<file path="config.mk">
export PLATFORM = ihp-sg13g2
export DESIGN_NAME = alu_ctrl_exec_pipe
export DESIGN_NICKNAME = d
export VERILOG_FILES = /design/src/rtl/alu_ctrl_exec_pipe.sv
export SDC_FILE = /design/constraint.sdc
export NUM_CORES = 1
export LEC_CHECK = 0
export BUFFER_PORTS_ARGS = -buffer_cell sg13g2_buf_4
export CAP_MARGIN = 20
export CELL_PAD_IN_SITES_DETAIL_PLACEMENT = 0
export CELL_PAD_IN_SITES_GLOBAL_PLACEMENT = 1
export CORE_ASPECT_RATIO = 0.75
export CORE_MARGIN = 20
export CORE_UTILIZATION = 35
export CTS_CLUSTER_SIZE = 8
export DETAILED_ROUTE_END_ITERATION = 8
export PLACE_DENSITY_LB_ADDON = 0.1
export SYNTH_ARGS = -nofsm -noshare
export SYNTH_HDL_FRONTEND = slang
export SYNTH_SLANG_ARGS = --single-unit
</file>
<file path="constraint.sdc">
create_clock -name clk -period 3.6 [get_ports clk]
set_input_delay 0.18 -clock clk [delete_from_list [all_inputs] [get_ports clk]]
set_output_delay 0.18 -clock clk [all_outputs]
set_load 0.005 [all_outputs]
</file>
<file path="src/rtl/alu_ctrl_exec_pipe.sv">
// alu_ctrl_exec_pipe: two-stage EX pipe, stage 1 decodes ALUOp/funct, stage 2 executes RV32I ops.
// Optional ALU_ILLEGAL_CNT_EN adds illegal_cnt, a saturating count of delivered illegal results.
module alu_ctrl_exec_pipe #(
  parameter int WIDTH = 32,
  parameter int TAG_W = 5
) (
  input  logic             clk,
  input  logic             rst_n,
  input  logic             flush,
  input  logic             in_valid,
  output logic             in_ready,
  input  logic [1:0]       alu_op,
  input  logic [3:0]       funct,
  input  logic [WIDTH-1:0] opa,
  input  logic [WIDTH-1:0] opb,
  input  logic [TAG_W-1:0] in_tag,
  output logic             out_valid,
  input  logic             out_ready,
  output logic [WIDTH-1:0] result,
  output logic             zero,
  output logic             illegal,
  output logic [TAG_W-1:0] out_tag
`ifdef ALU_ILLEGAL_CNT_EN
  , output logic [7:0]     illegal_cnt
`endif
);
  localparam int SH = $clog2(WIDTH);
  localparam logic [3:0] OP_AND = 4'b0000, OP_OR = 4'b0001, OP_ADD = 4'b0010, OP_SUB = 4'b0110,
                         OP_XOR = 4'b0011, OP_SLL = 4'b0100, OP_SRL = 4'b0101, OP_SRA = 4'b0111,
                         OP_SLT = 4'b1000, OP_SLTU = 4'b1001, OP_ILL = 4'b1111;
  logic             r_s1_valid, r_s2_valid;
  logic [3:0]       r_s1_op;
  logic [WIDTH-1:0] r_s1_a, r_s1_b, r_result;
  logic [TAG_W-1:0] r_s1_tag, r_tag;
  logic             r_zero, r_illegal;
  logic             w_s2_free, w_adv, w_acc;
  logic [3:0]       w_op;
  logic [SH-1:0]    w_shamt;
  logic [WIDTH-1:0] w_res;
  assign w_s2_free = !r_s2_valid || out_ready;
  assign w_adv     = r_s1_valid && w_s2_free;
  assign in_ready  = !r_s1_valid || w_s2_free;
  assign w_acc     = in_valid && in_ready;
  assign w_shamt   = r_s1_b[SH-1:0];
  always_comb begin
    w_op = OP_ILL;
    if (alu_op == 2'b00) w_op = OP_ADD;
    else if (alu_op == 2'b01) w_op = OP_SUB;
    else if (alu_op == 2'b10)
      case (funct)
        4'b0000: w_op = OP_ADD;
        4'b1000: w_op = OP_SUB;
        4'b0001: w_op = OP_SLL;
        4'b0010: w_op = OP_SLT;
        4'b0011: w_op = OP_SLTU;
        4'b0100: w_op = OP_XOR;
        4'b0101: w_op = OP_SRL;
        4'b1101: w_op = OP_SRA;
        4'b0110: w_op = OP_OR;
        4'b0111: w_op = OP_AND;
        default: w_op = OP_ILL;
      endcase
    else
      // I-type: funct[3] only matters for shifts
      case (funct[2:0])
        3'b000:  w_op = OP_ADD;
        3'b001:  w_op = funct[3] ? OP_ILL : OP_SLL;
        3'b010:  w_op = OP_SLT;
        3'b011:  w_op = OP_SLTU;
        3'b100:  w_op = OP_XOR;
        3'b101:  w_op = funct[3] ? OP_SRA : OP_SRL;
        3'b110:  w_op = OP_OR;
        default: w_op = OP_AND;
      endcase
  end
  always_comb begin
    w_res = '0;
    case (r_s1_op)
      OP_AND:  w_res = r_s1_a & r_s1_b;
      OP_OR:   w_res = r_s1_a | r_s1_b;
      OP_XOR:  w_res = r_s1_a ^ r_s1_b;
      OP_ADD:  w_res = r_s1_a + r_s1_b;
      OP_SUB:  w_res = r_s1_a - r_s1_b;
      OP_SLL:  w_res = r_s1_a << w_shamt;
      OP_SRL:  w_res = r_s1_a >> w_shamt;
      OP_SRA:  w_res = $signed(r_s1_a) >>> w_shamt;
      OP_SLT:  w_res = {{(WIDTH-1){1'b0}}, $signed(r_s1_a) < $signed(r_s1_b)};
      OP_SLTU: w_res = {{(WIDTH-1){1'b0}}, r_s1_a < r_s1_b};
      default: w_res = '0;
    endcase
  end
  always_ff @(posedge clk or negedge rst_n) begin
    if (!rst_n) begin
      r_s1_valid <= 1'b0;
      r_s1_op    <= OP_AND;
      r_s1_a     <= '0;
      r_s1_b     <= '0;
      r_s1_tag   <= '0;
      r_s2_valid <= 1'b0;
      r_result   <= '0;
      r_zero     <= 1'b0;
      r_illegal  <= 1'b0;
      r_tag      <= '0;
    end else begin
      if (flush) r_s1_valid <= 1'b0;
      else if (in_ready) r_s1_valid <= in_valid;
      if (w_acc) begin
        r_s1_op  <= w_op;
        r_s1_a   <= opa;
        r_s1_b   <= opb;
        r_s1_tag <= in_tag;
      end
      if (flush) r_s2_valid <= 1'b0;
      else if (w_s2_free) r_s2_valid <= r_s1_valid;
      // data only moves on advance, so a stalled output holds stable
      if (w_adv) begin
        r_result  <= w_res;
        r_zero    <= w_res == '0;
        r_illegal <= r_s1_op == OP_ILL;
        r_tag     <= r_s1_tag;
      end
    end
  end
  assign out_valid = r_s2_valid;
  assign result    = r_result;
  assign zero      = r_zero;
  assign illegal   = r_illegal;
  assign out_tag   = r_tag;
`ifdef ALU_ILLEGAL_CNT_EN
  logic [7:0] r_cnt;
  always_ff @(posedge clk or negedge rst_n) begin
    if (!rst_n) r_cnt <= '0;
    else if (r_s2_valid && out_ready && r_illegal && r_cnt != 8'hFF) r_cnt <= r_cnt + 8'd1;
  end
  assign illegal_cnt = r_cnt;
`endif
endmodule

</file>
Yosys cells after proc, flatten, opt, wreduce, memory -nomap -nowiden

Memory sizes are Yosys's and may differ from the RTL's.
Index checks and enable logic that the tools add are counted.

Flip-flop bits (word level): 114
Memory bits (read-only): 64
Input bits: 80
Output and inout port bits: 41
Word-level logic and storage cells: 62
Memories kept: 1

Add/sub/neg operators: 2
Magnitude comparators: 2
Equality and inequality tests: 18
Shifts and indexed selects: 3
Multiplexer cells: 11
Bitwise gates (word level): 3
Reduce and logical (&&, ||, !) cells: 12

Memories:

| memory           | words | bits a word | read ports | clocked after Yosys merged registers in | write ports | RTL line | RTL |
|---|---|---|---|---|---|---|---|
| (name not given) | 16    | 4           | 1          | 0                                       | 0           | 50       | `case (funct)` |

Operators by type and width:

| cell                                                                  | count |
|---|---|
| 32-bit one-hot mux with 10 select lines                               | 1 |
| 32-bit less-than comparator                                           | 2 |
| 32-bit adder                                                          | 1 |
| 32-bit AND                                                            | 1 |
| 32-bit zero test                                                      | 1 |
| 32-bit bitwise OR                                                     | 1 |
| 32-bit by 5-bit left shift with 32-bit output                         | 1 |
| 32-bit by 5-bit right shift with 32-bit output                        | 1 |
| 32-bit by 5-bit >>> shifter with 32-bit output                        | 1 |
| 32-bit subtractor                                                     | 1 |
| 32-bit XOR                                                            | 1 |
| 4-bit one-hot mux with 7 select lines                                 | 1 |
| 4-bit by 3-bit equality test with 1-bit output, second input constant | 4 |
| 4-bit two-way mux                                                     | 4 |
| 4-bit equality test, second input constant                            | 3 |
| 3-bit equality test, second input constant                            | 3 |
| 4-bit by 2-bit equality test with 1-bit output, second input constant | 2 |
| 3-bit by 2-bit equality test with 1-bit output, second input constant | 2 |
| 4-bit by 1-bit equality test with 1-bit output, second input constant | 1 |
| 4-bit zero test                                                       | 1 |
| 1-bit two-way mux                                                     | 4 |
| 2-bit nonzero test                                                    | 2 |
| 3-bit by 1-bit equality test with 1-bit output, second input constant | 1 |
| 3-bit zero test                                                       | 1 |
| other kinds (7)                                                       | 10 |

Logic depth before layout (Yosys ltp)

Gate-level depths: netlist of run 1.

Depth in word-level cells: 5
Mapped depth: 20
Depth with buffers taken out: 14

Worst setup path after synthesis of run 1

No wires, ideal clock.

Path kind: register to register
Start point: reg r_s1_b[1]
End point: reg r_zero, in the netlist zero
Library setup time: 129 ps
Arrival time: 2449 ps
Required time: 3471 ps
Path slack: 1021 ps
Stages on the path, launching flop included: 18
Path buffers: 5
Clock period less this slack: 2579 ps
Cells stage by stage: dfrbpq_1 buf_4 buf_2 buf_4 buf_4 buf_2 xor2_1 xnor2_1 a221oi_1 nand4_1 nor4_1 nand4_1 or4_1 nor4_1 nand4_1 nor4_2 nand4_1 o21ai_1

Longest elaborated chain between the ends: 3
Elaborated cells between the ends (all ways): 12
Those cells by class: add/sub (2); order compare (2); shift (3); mux (1); bitwise (3); reduce/logical (1)

Ends and longest elaborated chain:

| element                                         | RTL line | RTL |
|---|---|---|
| start, declared                                 | 33       | `logic [WIDTH-1:0] r_s1_a, r_s1_b, r_result;` |
| start signal, assigned                          | 110      | `r_s1_b <= opb;` |
| 32-bit subtractor, or another cell as far along | 83       | `OP_SUB: w_res = r_s1_a - r_s1_b;` |
| 32-bit one-hot mux with 10 select lines *       | 78       | `case (r_s1_op)` |
| 32-bit zero test *                              | 118      | `r_zero <= w_res == '0;` |
| end signal, assigned                            | 101      | `r_zero <= 1'b0;` |
| end signal, assigned                            | 118      |  |
| end, declared                                   | 35       | `logic r_zero, r_illegal;` |

Mark *: on every way between the ends. The rest lies on a longest branch, timed or not.
A chain may end at the register's enable or synchronous reset.

Worst setup path in the final report of run 1

Start point: reg r_s1_b[2]
End point: reg r_zero, in the netlist zero

The elaborated chain is that of the path after synthesis.

==> flow_summary_export.csv, run 1 <==
group,metric,value,unit
status,status,"complete, but fails checks",
status,violations,"max-fanout violations",
placed_design,gp_congestion,0.5851,
power,power_density,254.0,nW/um^2
timing,rsz0062_at_grt,"no",
clock_network,cts.clk_slew.worst_paths,30,ps
routing,routedWlPerCell,41.10,um
layout,final_common_cell,"buf_1",
worst_setup_path,critPathArrivalTime,3590,ps
synthesis,syn-num-nets,2001,
timing,setup_viol,0,
power,clkPwrFrac,35.5,%
placed_design,io_buffers,120,
synthesis,syn_area,25470,sq um
floorplanning,core,71720,sq um
timing,min_period_over_period,95.05,%
worst_setup_path,crit_type,"reg2reg",
worst_setup_path,start_kind,"flop",
floorplanning,start_util,35.51,%
clock_network,root_buffer,"buf_16",
layout,final_cell_mix,"buf_1 (276), mux2_1 (198), o21ai_1 (185)",
layout,final_cells,2147,
floorplanning,taps,0,
timing,clock_skew,18.29,ps
clock_network,cts_buffer_depth,3,
timing,drv_fanout,1,
power,vdd_ir_drop_max,5731,uV
power,p_leak,2.789,uW
timing,tns,0,ps
global_route,grt_pass1_wl,127.0,mm
clock_network,cts_tree,"built",
synthesis,synth_seq_cells,114,
power,p_switching,2418,uW
placed_design,dp.cells,2076,
synthesis,yosysWarnings,1,
power,p_sw_share,32.08,%
timing,fmax,292.2,MHz
routing,drc,0,
routing,drt_first_iter_violations,1110,
layout,drive_gt1_share,9.688,%
floorplanning,dieArea,96160,sq um
clock_network,insertion_delay,310,ps
placed_design,hpwl,72.91,mm
layout,seqCellArea,5587,sq um
routing,wl,88.24,mm
hold_path,hp-class,"in2reg",
layout,areaGrowthSynthToFinish,16.54,%
synthesis,synth_cells,1921,
synthesis,syn_area_per_cell,13.26,sq um
clock_network,numCtsBuffers,49,
synthesis,ys_seq_area_share,21.93,%
timing,relSlewSlack,40.55,%
floorplanning,io_pins,121,
layout,multiInputGateArea,17370,sq um
timing,worst_pin_slew,1491,ps
global_route,grt_overflow,0,
timing,post-route-min-period,3422,ps
global_route,grt-busiest-layer,"Metal2",
timing,slew_violations,0,
floorplanning,die_x,351.5,um
global_route,use_metal2,23.38,%
global_route,grt_pass1_vias,15830,
timing,hold_viol_final,0,
floorplanning,die_y,273.6,um
worst_setup_path,critical_path_peak_fanout,8,
routing,ant_nets,0,
floorplanning,rows,61,
clock_network,h-tree-depth,5,
run,drv_cap,0,
global_route,metal4_usage,0.2684,%
synthesis,yosys_most_used_dff,"dfrbpq_1",
routing,num_vias,15410,
worst_setup_path,endpoint_kind,"flop",
synthesis,synth_cell_types,36,
power,combinationalPowerShare,36.0,%
global_route,grt_max_degree,17,
worst_setup_path,cp_data_required_time,3770,ps
routing,vias_per_cell,7.178,
routing,drtPass1Iterations,5,
power,power_frac_seq,28.4,%
layout,n_antenna_cell,0,
global_route,track_usage,11.80,%
layout,nets,2215,
layout,final.fill_count,4601,
global_route,grt_util_metal3,22.81,%
power,power.internal,5118,uW
clock_network,clock-sinks,114,
global_route,antenna_found_initial,0,
[kinds of logic (layout without fill, tap and decap cells)]
| logic type | after synthesis | in the layout | synth area share (%) |
|---|---|---|---|
| buf+inv | 321 | 547 | 9.983 |
| xor+xnor | 42 | 42 | 2.394 |
| mux | 247 | 247 | 21.44 |
| compound gates | 479 | 479 | 19.40 |
| flops | 114 | 114 | 21.93 |
| simple gates | 718 | 718 | 24.85 |
[final cells by class]
cell class | instances | area share, %
multi-input cells | 1486 | 58.51
inverters | 55 | 1.033
flip-flops and latches | 114 | 18.82
clock inverters | 14 | 0.2568
repair buffers | 429 | 13.88
clock buffers | 49 | 7.489
[flip-flops by register name, summed over array words and instances (netlist names), 4 cells and up]
signal,count
out_tag,5
r_s1_b,32
r_s1_a,32
result,32
r_s1_op,4
r_s1_tag,5
[power groups by stage]
stage,combinational (uW),clock (uW),sequential [uW]
after global routing,2910,2780,2170
after global placement,2640,0,2150
after CTS,2650,2710,2150
after floorplan,1730,0,2060
final,2720,2680,2140
after detailed placement,2640,0,2160
[routing by layer]
metal	wire length, um	vias up
Metal1	-	7439
Metal2	36130	7388
Metal3	46710	528
Metal4	3930	56
Metal5	1465	-
[synth_stat cells (22+ instances only)]
cell / number / area share, %
buf_1: 190 / 5.4
a221oi_1: 71 / 4.0
nand3_1: 65 / 2.3
buf_2: 52 / 1.9
a21oi_1: 144 / 5.1
nor2b_1: 41 / 1.5
and2_1: 52 / 1.9
inv_1: 53 / 1.1
nor4_1: 25 / 1.1
nor3_1: 58 / 2.1
dfrbpq_1: 114 / 22
nand4_1: 44 / 1.9
nand2b_1: 43 / 1.5
a22oi_1: 42 / 1.8
mux4_1: 49 / 7.3
xnor2_1: 29 / 1.7
nand2_1: 184 / 5.2
or2_1: 22 / 0.78
a21o_1: 37 / 1.8
o21ai_1: 185 / 6.6
mux2_1: 198 / 14
nor2_1: 128 / 3.6
[metrics by stage]
step / area, sq um / util, % / hold slack, ps / power [uW] / setup slack, ps
floorplan: 25470 / - / 232.7 / 3790 / 1021
global placement: 27220 / 37.96 / 280.3 / 4796 / -1.526
detailed placement: 27220 / 37.96 / 282.5 / 4794 / 10.00
CTS: 29590 / 41.25 / 3.366 / 7511 / 32.63
global route: 29680 / 41.38 / 8.215 / 7868 / 22.32
finish: 29680 / 41.38 / 66.17 / 7539 / 178.1
[timing repair]
item / CTS / global route
hold buffers: 4 / 1
setup endpoints to repair: 0 / 1
endpoints found under the hold margin: 4 / 1
resized for setup: 0 / 7
setup buffers: 0 / 3
[worst paths after layout]
path	start	endpoint	slack [ps]	depth (start not counted)
min in group asynchronous	rst_n	result[25]$_DFFE_PN0P_	130	1
max in group asynchronous	rst_n	result[21]$_DFFE_PN0P_	2620	5
worst max register to register	r_s1_b[2]$_DFFE_PN0P_	zero$_DFFE_PN0P_	180	17
worst min register to register	result[26]$_DFFE_PN0P_	result[26]$_DFFE_PN0P_	290	2
worst min-delay path	opb[8]	r_s1_b[8]$_DFFE_PN0P_	70	2
worst max-delay path	r_s1_b[2]$_DFFE_PN0P_	zero$_DFFE_PN0P_	180	17
[worst max-delay path, cell delays in order (launching register included)]
cell,delay (ps)
dfrbpq_1,240
inv_1,140
a221oi_1,260
o21ai_1,240
buf_1,160
nand3_1,120
nand3_1,150
o21ai_1,120
buf_1,160
a22oi_1,100
nor3_2,180
a221oi_1,80
nor3_1,210
mux2_1,210
a221oi_1,440
buf_1,220
nand4_1,130
o21ai_1,120
(Power assumes the default switching activity.)
==> run 2, diff against run 1 <==
Settings changed: SETUP_SLACK_MARGIN set to 0.5.
==> run 2 against run 1 <==
Against the previous run:
- setup slack improved by 280 ps
- the flow still finishes with violations (max-fanout violations)
- maximum frequency is 8.9% higher
- utilization rose by 1.2 points
- sequential share of layout area is 0.48 points lower
- non-clock buffer count is 73 higher
- flip-flop and latch count stayed put
- largest cell class unchanged
- clock power is essentially flat
- register-to-register slack better by 280 ps
- hold slack got worse by 0.79 ps
==> flow_summary_export.csv, run 2 (same netlist as run 1, synthesis figures left out) <==
group,metric,value,unit
status,status,"complete, but fails checks",
status,violations,"max-fanout violations",
power,power_density,251.8,nW/um^2
floorplanning,io_pins,121,
power,p_sw_share,32.13,%
routing,drtPass1Iterations,5,
global_route,grt_max_degree,17,
timing,worst_pin_slew,762.3,ps
global_route,grt_overflow,0,
routing,num_vias,15780,
layout,final_cells,2220,
power,combinationalPowerShare,37.2,%
routing,drc,0,
floorplanning,die_y,273.6,um
placed_design,dp.cells,2076,
clock_network,cts_buffer_depth,3,
routing,routedWlPerCell,40.26,um
clock_network,cts_tree,"built",
clock_network,insertion_delay,310,ps
timing,drv_fanout,1,
timing,relSlewSlack,69.60,%
floorplanning,die_x,351.5,um
layout,final_common_cell,"buf_1",
clock_network,clock-sinks,114,
run,drv_cap,0,
power,power,7698,uW
clock_network,root_buffer,"buf_16",
floorplanning,rows,61,
layout,utilization,42.62,%
power,vdd_ir_drop_max,5836,uV
worst_setup_path,critical_path_peak_fanout,8,
layout,drive_gt1_share,13.29,%
routing,drt_first_iter_violations,1078,
floorplanning,taps,0,
clock_network,h-tree-depth,5,
timing,rsz0062_at_grt,"yes",
timing,fmax,318.2,MHz
worst_setup_path,cp_data_required_time,3780,ps
floorplanning,dieArea,96160,sq um
global_route,track_usage,11.85,%
hold_path,hp-class,"in2reg",
worst_setup_path,crit_type,"reg2reg",
placed_design,placed_area,27220,sq um
layout,final_area,30570,sq um
power,p_switching,2473,uW
clock_network,cts.clk_slew.worst_paths,30,ps
worst_setup_path,start_kind,"flop",
timing,post-route-min-period,3143,ps
global_route,grt_pass1_wl,127.6,mm
floorplanning,core,71720,sq um
power,power_frac_seq,27.9,%
power,p_leak,2.745,uW
placed_design,gp_congestion,0.5851,
power,clkPwrFrac,34.8,%
routing,ant_nets,0,
layout,n_antenna_cell,0,
layout,nets,2288,
timing,clock_skew,21.70,ps
global_route,antenna_found_initial,0,
layout,final_cell_mix,"buf_1 (300), mux2_1 (197), o21ai_1 (185)",
worst_setup_path,endpoint_kind,"flop",
routing,wl,89.38,mm
power,power.internal,5222,uW
clock_network,numCtsBuffers,49,
timing,slew_violations,0,
layout,areaGrowthSynthToFinish,20.04,%
worst_setup_path,critPathArrivalTime,3320,ps
timing,min_period_over_period,87.30,%
timing,hold_viol_final,0,
placed_design,io_buffers,120,
timing,setup_viol,0,
placed_design,hpwl,72.91,mm
floorplanning,start_util,35.51,%
routing,vias_per_cell,7.106,
global_route,grt_pass1_vias,15920,
[run 2: changes by cell type in the layout (fill, tap and decap cells not counted), moves of 11 or more]
cell,before,now
dfrbpq_2,1,12
buf_4,122,138
buf_2,24,54
dfrbpq_1,113,102
buf_1,276,300
[run 2: path summary, 6_finish.rpt]
check	startpoint	to	slack, ps	cells past startpoint
setup / recovery	r_s1_b[0]$_DFFE_PN0P_	zero$_DFFE_PN0P_	460	18
hold / removal	opb[8]	r_s1_b[8]$_DFFE_PN0P_	70	2
setup reg to reg	r_s1_b[0]$_DFFE_PN0P_	zero$_DFFE_PN0P_	460	18
hold reg to reg	result[26]$_DFFE_PN0P_	result[26]$_DFFE_PN0P_	290	2
max in group asynchronous	rst_n	result[21]$_DFFE_PN0P_	2620	5
min in group asynchronous	rst_n	result[25]$_DFFE_PN0P_	130	1
[run 2: what timing repair did]
item,CTS,global route
hold buffers,4,1
pin swaps,11,35
resized for setup,39,56
endpoints found under the setup margin,3,5
endpoints found under the hold margin,4,1
setup buffers,24,52
[run 2: metrics by stage]
step | worst slack [ps] | setup TNS, ps | hold slack (ps)
2_1_floorplan | 1021 | 0 | 232.7
5_1_grt | 342.1 | 0 | 7.148
6_report | 457.1 | 0 | 65.37
3_3_place_gp | -1.526 | -1.526 | 280.3
4_1_cts | 500.9 | 0 | 3.366
3_5_place_dp | 10.00 | 0 | 282.5
[run 2: power groups by stage]
stage	registers, uW	logic, uW	clock network [uW]
finish	2150	2870	2680
CTS	2150	2710	2710
global route	2180	3070	2780
global placement	2150	2640	0
floorplan	2060	1730	0
detailed placement	2160	2640	0
[run 2: final cells by class]
| cell class | instances | area [sq um] |
|---|---|---|
| repair buffers | 502 | 4870 |
| fillers | 4562 | 41150 |
| flip-flops and latches | 114 | 5607 |
| inverters | 55 | 319.3 |
| multi-input cells | 1486 | 17470 |
| clock inverters | 14 | 76.20 |
| clock buffers | 49 | 2223 |
[run 2: critical path, cell delays in order (launching register included)]
cell      delay, ps
dfrbpq_2        260
nand3_1         130
a221oi_1        230
o21ai_1         170
buf_2           130
nand3_1          50
buf_4           100
nand3_1         120
o21ai_1         110
buf_2           130
a22oi_1          80
nor3_2          150
a221oi_1         90
nor3_2          140
mux2_1          190
a221oi_1        480
buf_2           220
nand4_1         130
o21ai_1         110
[run 2: layer usage]
layer | track usage [%] | vias up | routed length [um]
Metal1 | - | 7582 | -
Metal2 | 23.52 | 7549 | 37010
Metal3 | 22.93 | 575 | 47000
Metal4 | 0.2771 | 70 | 3804
Metal5 | 0.5370 | - | 1562
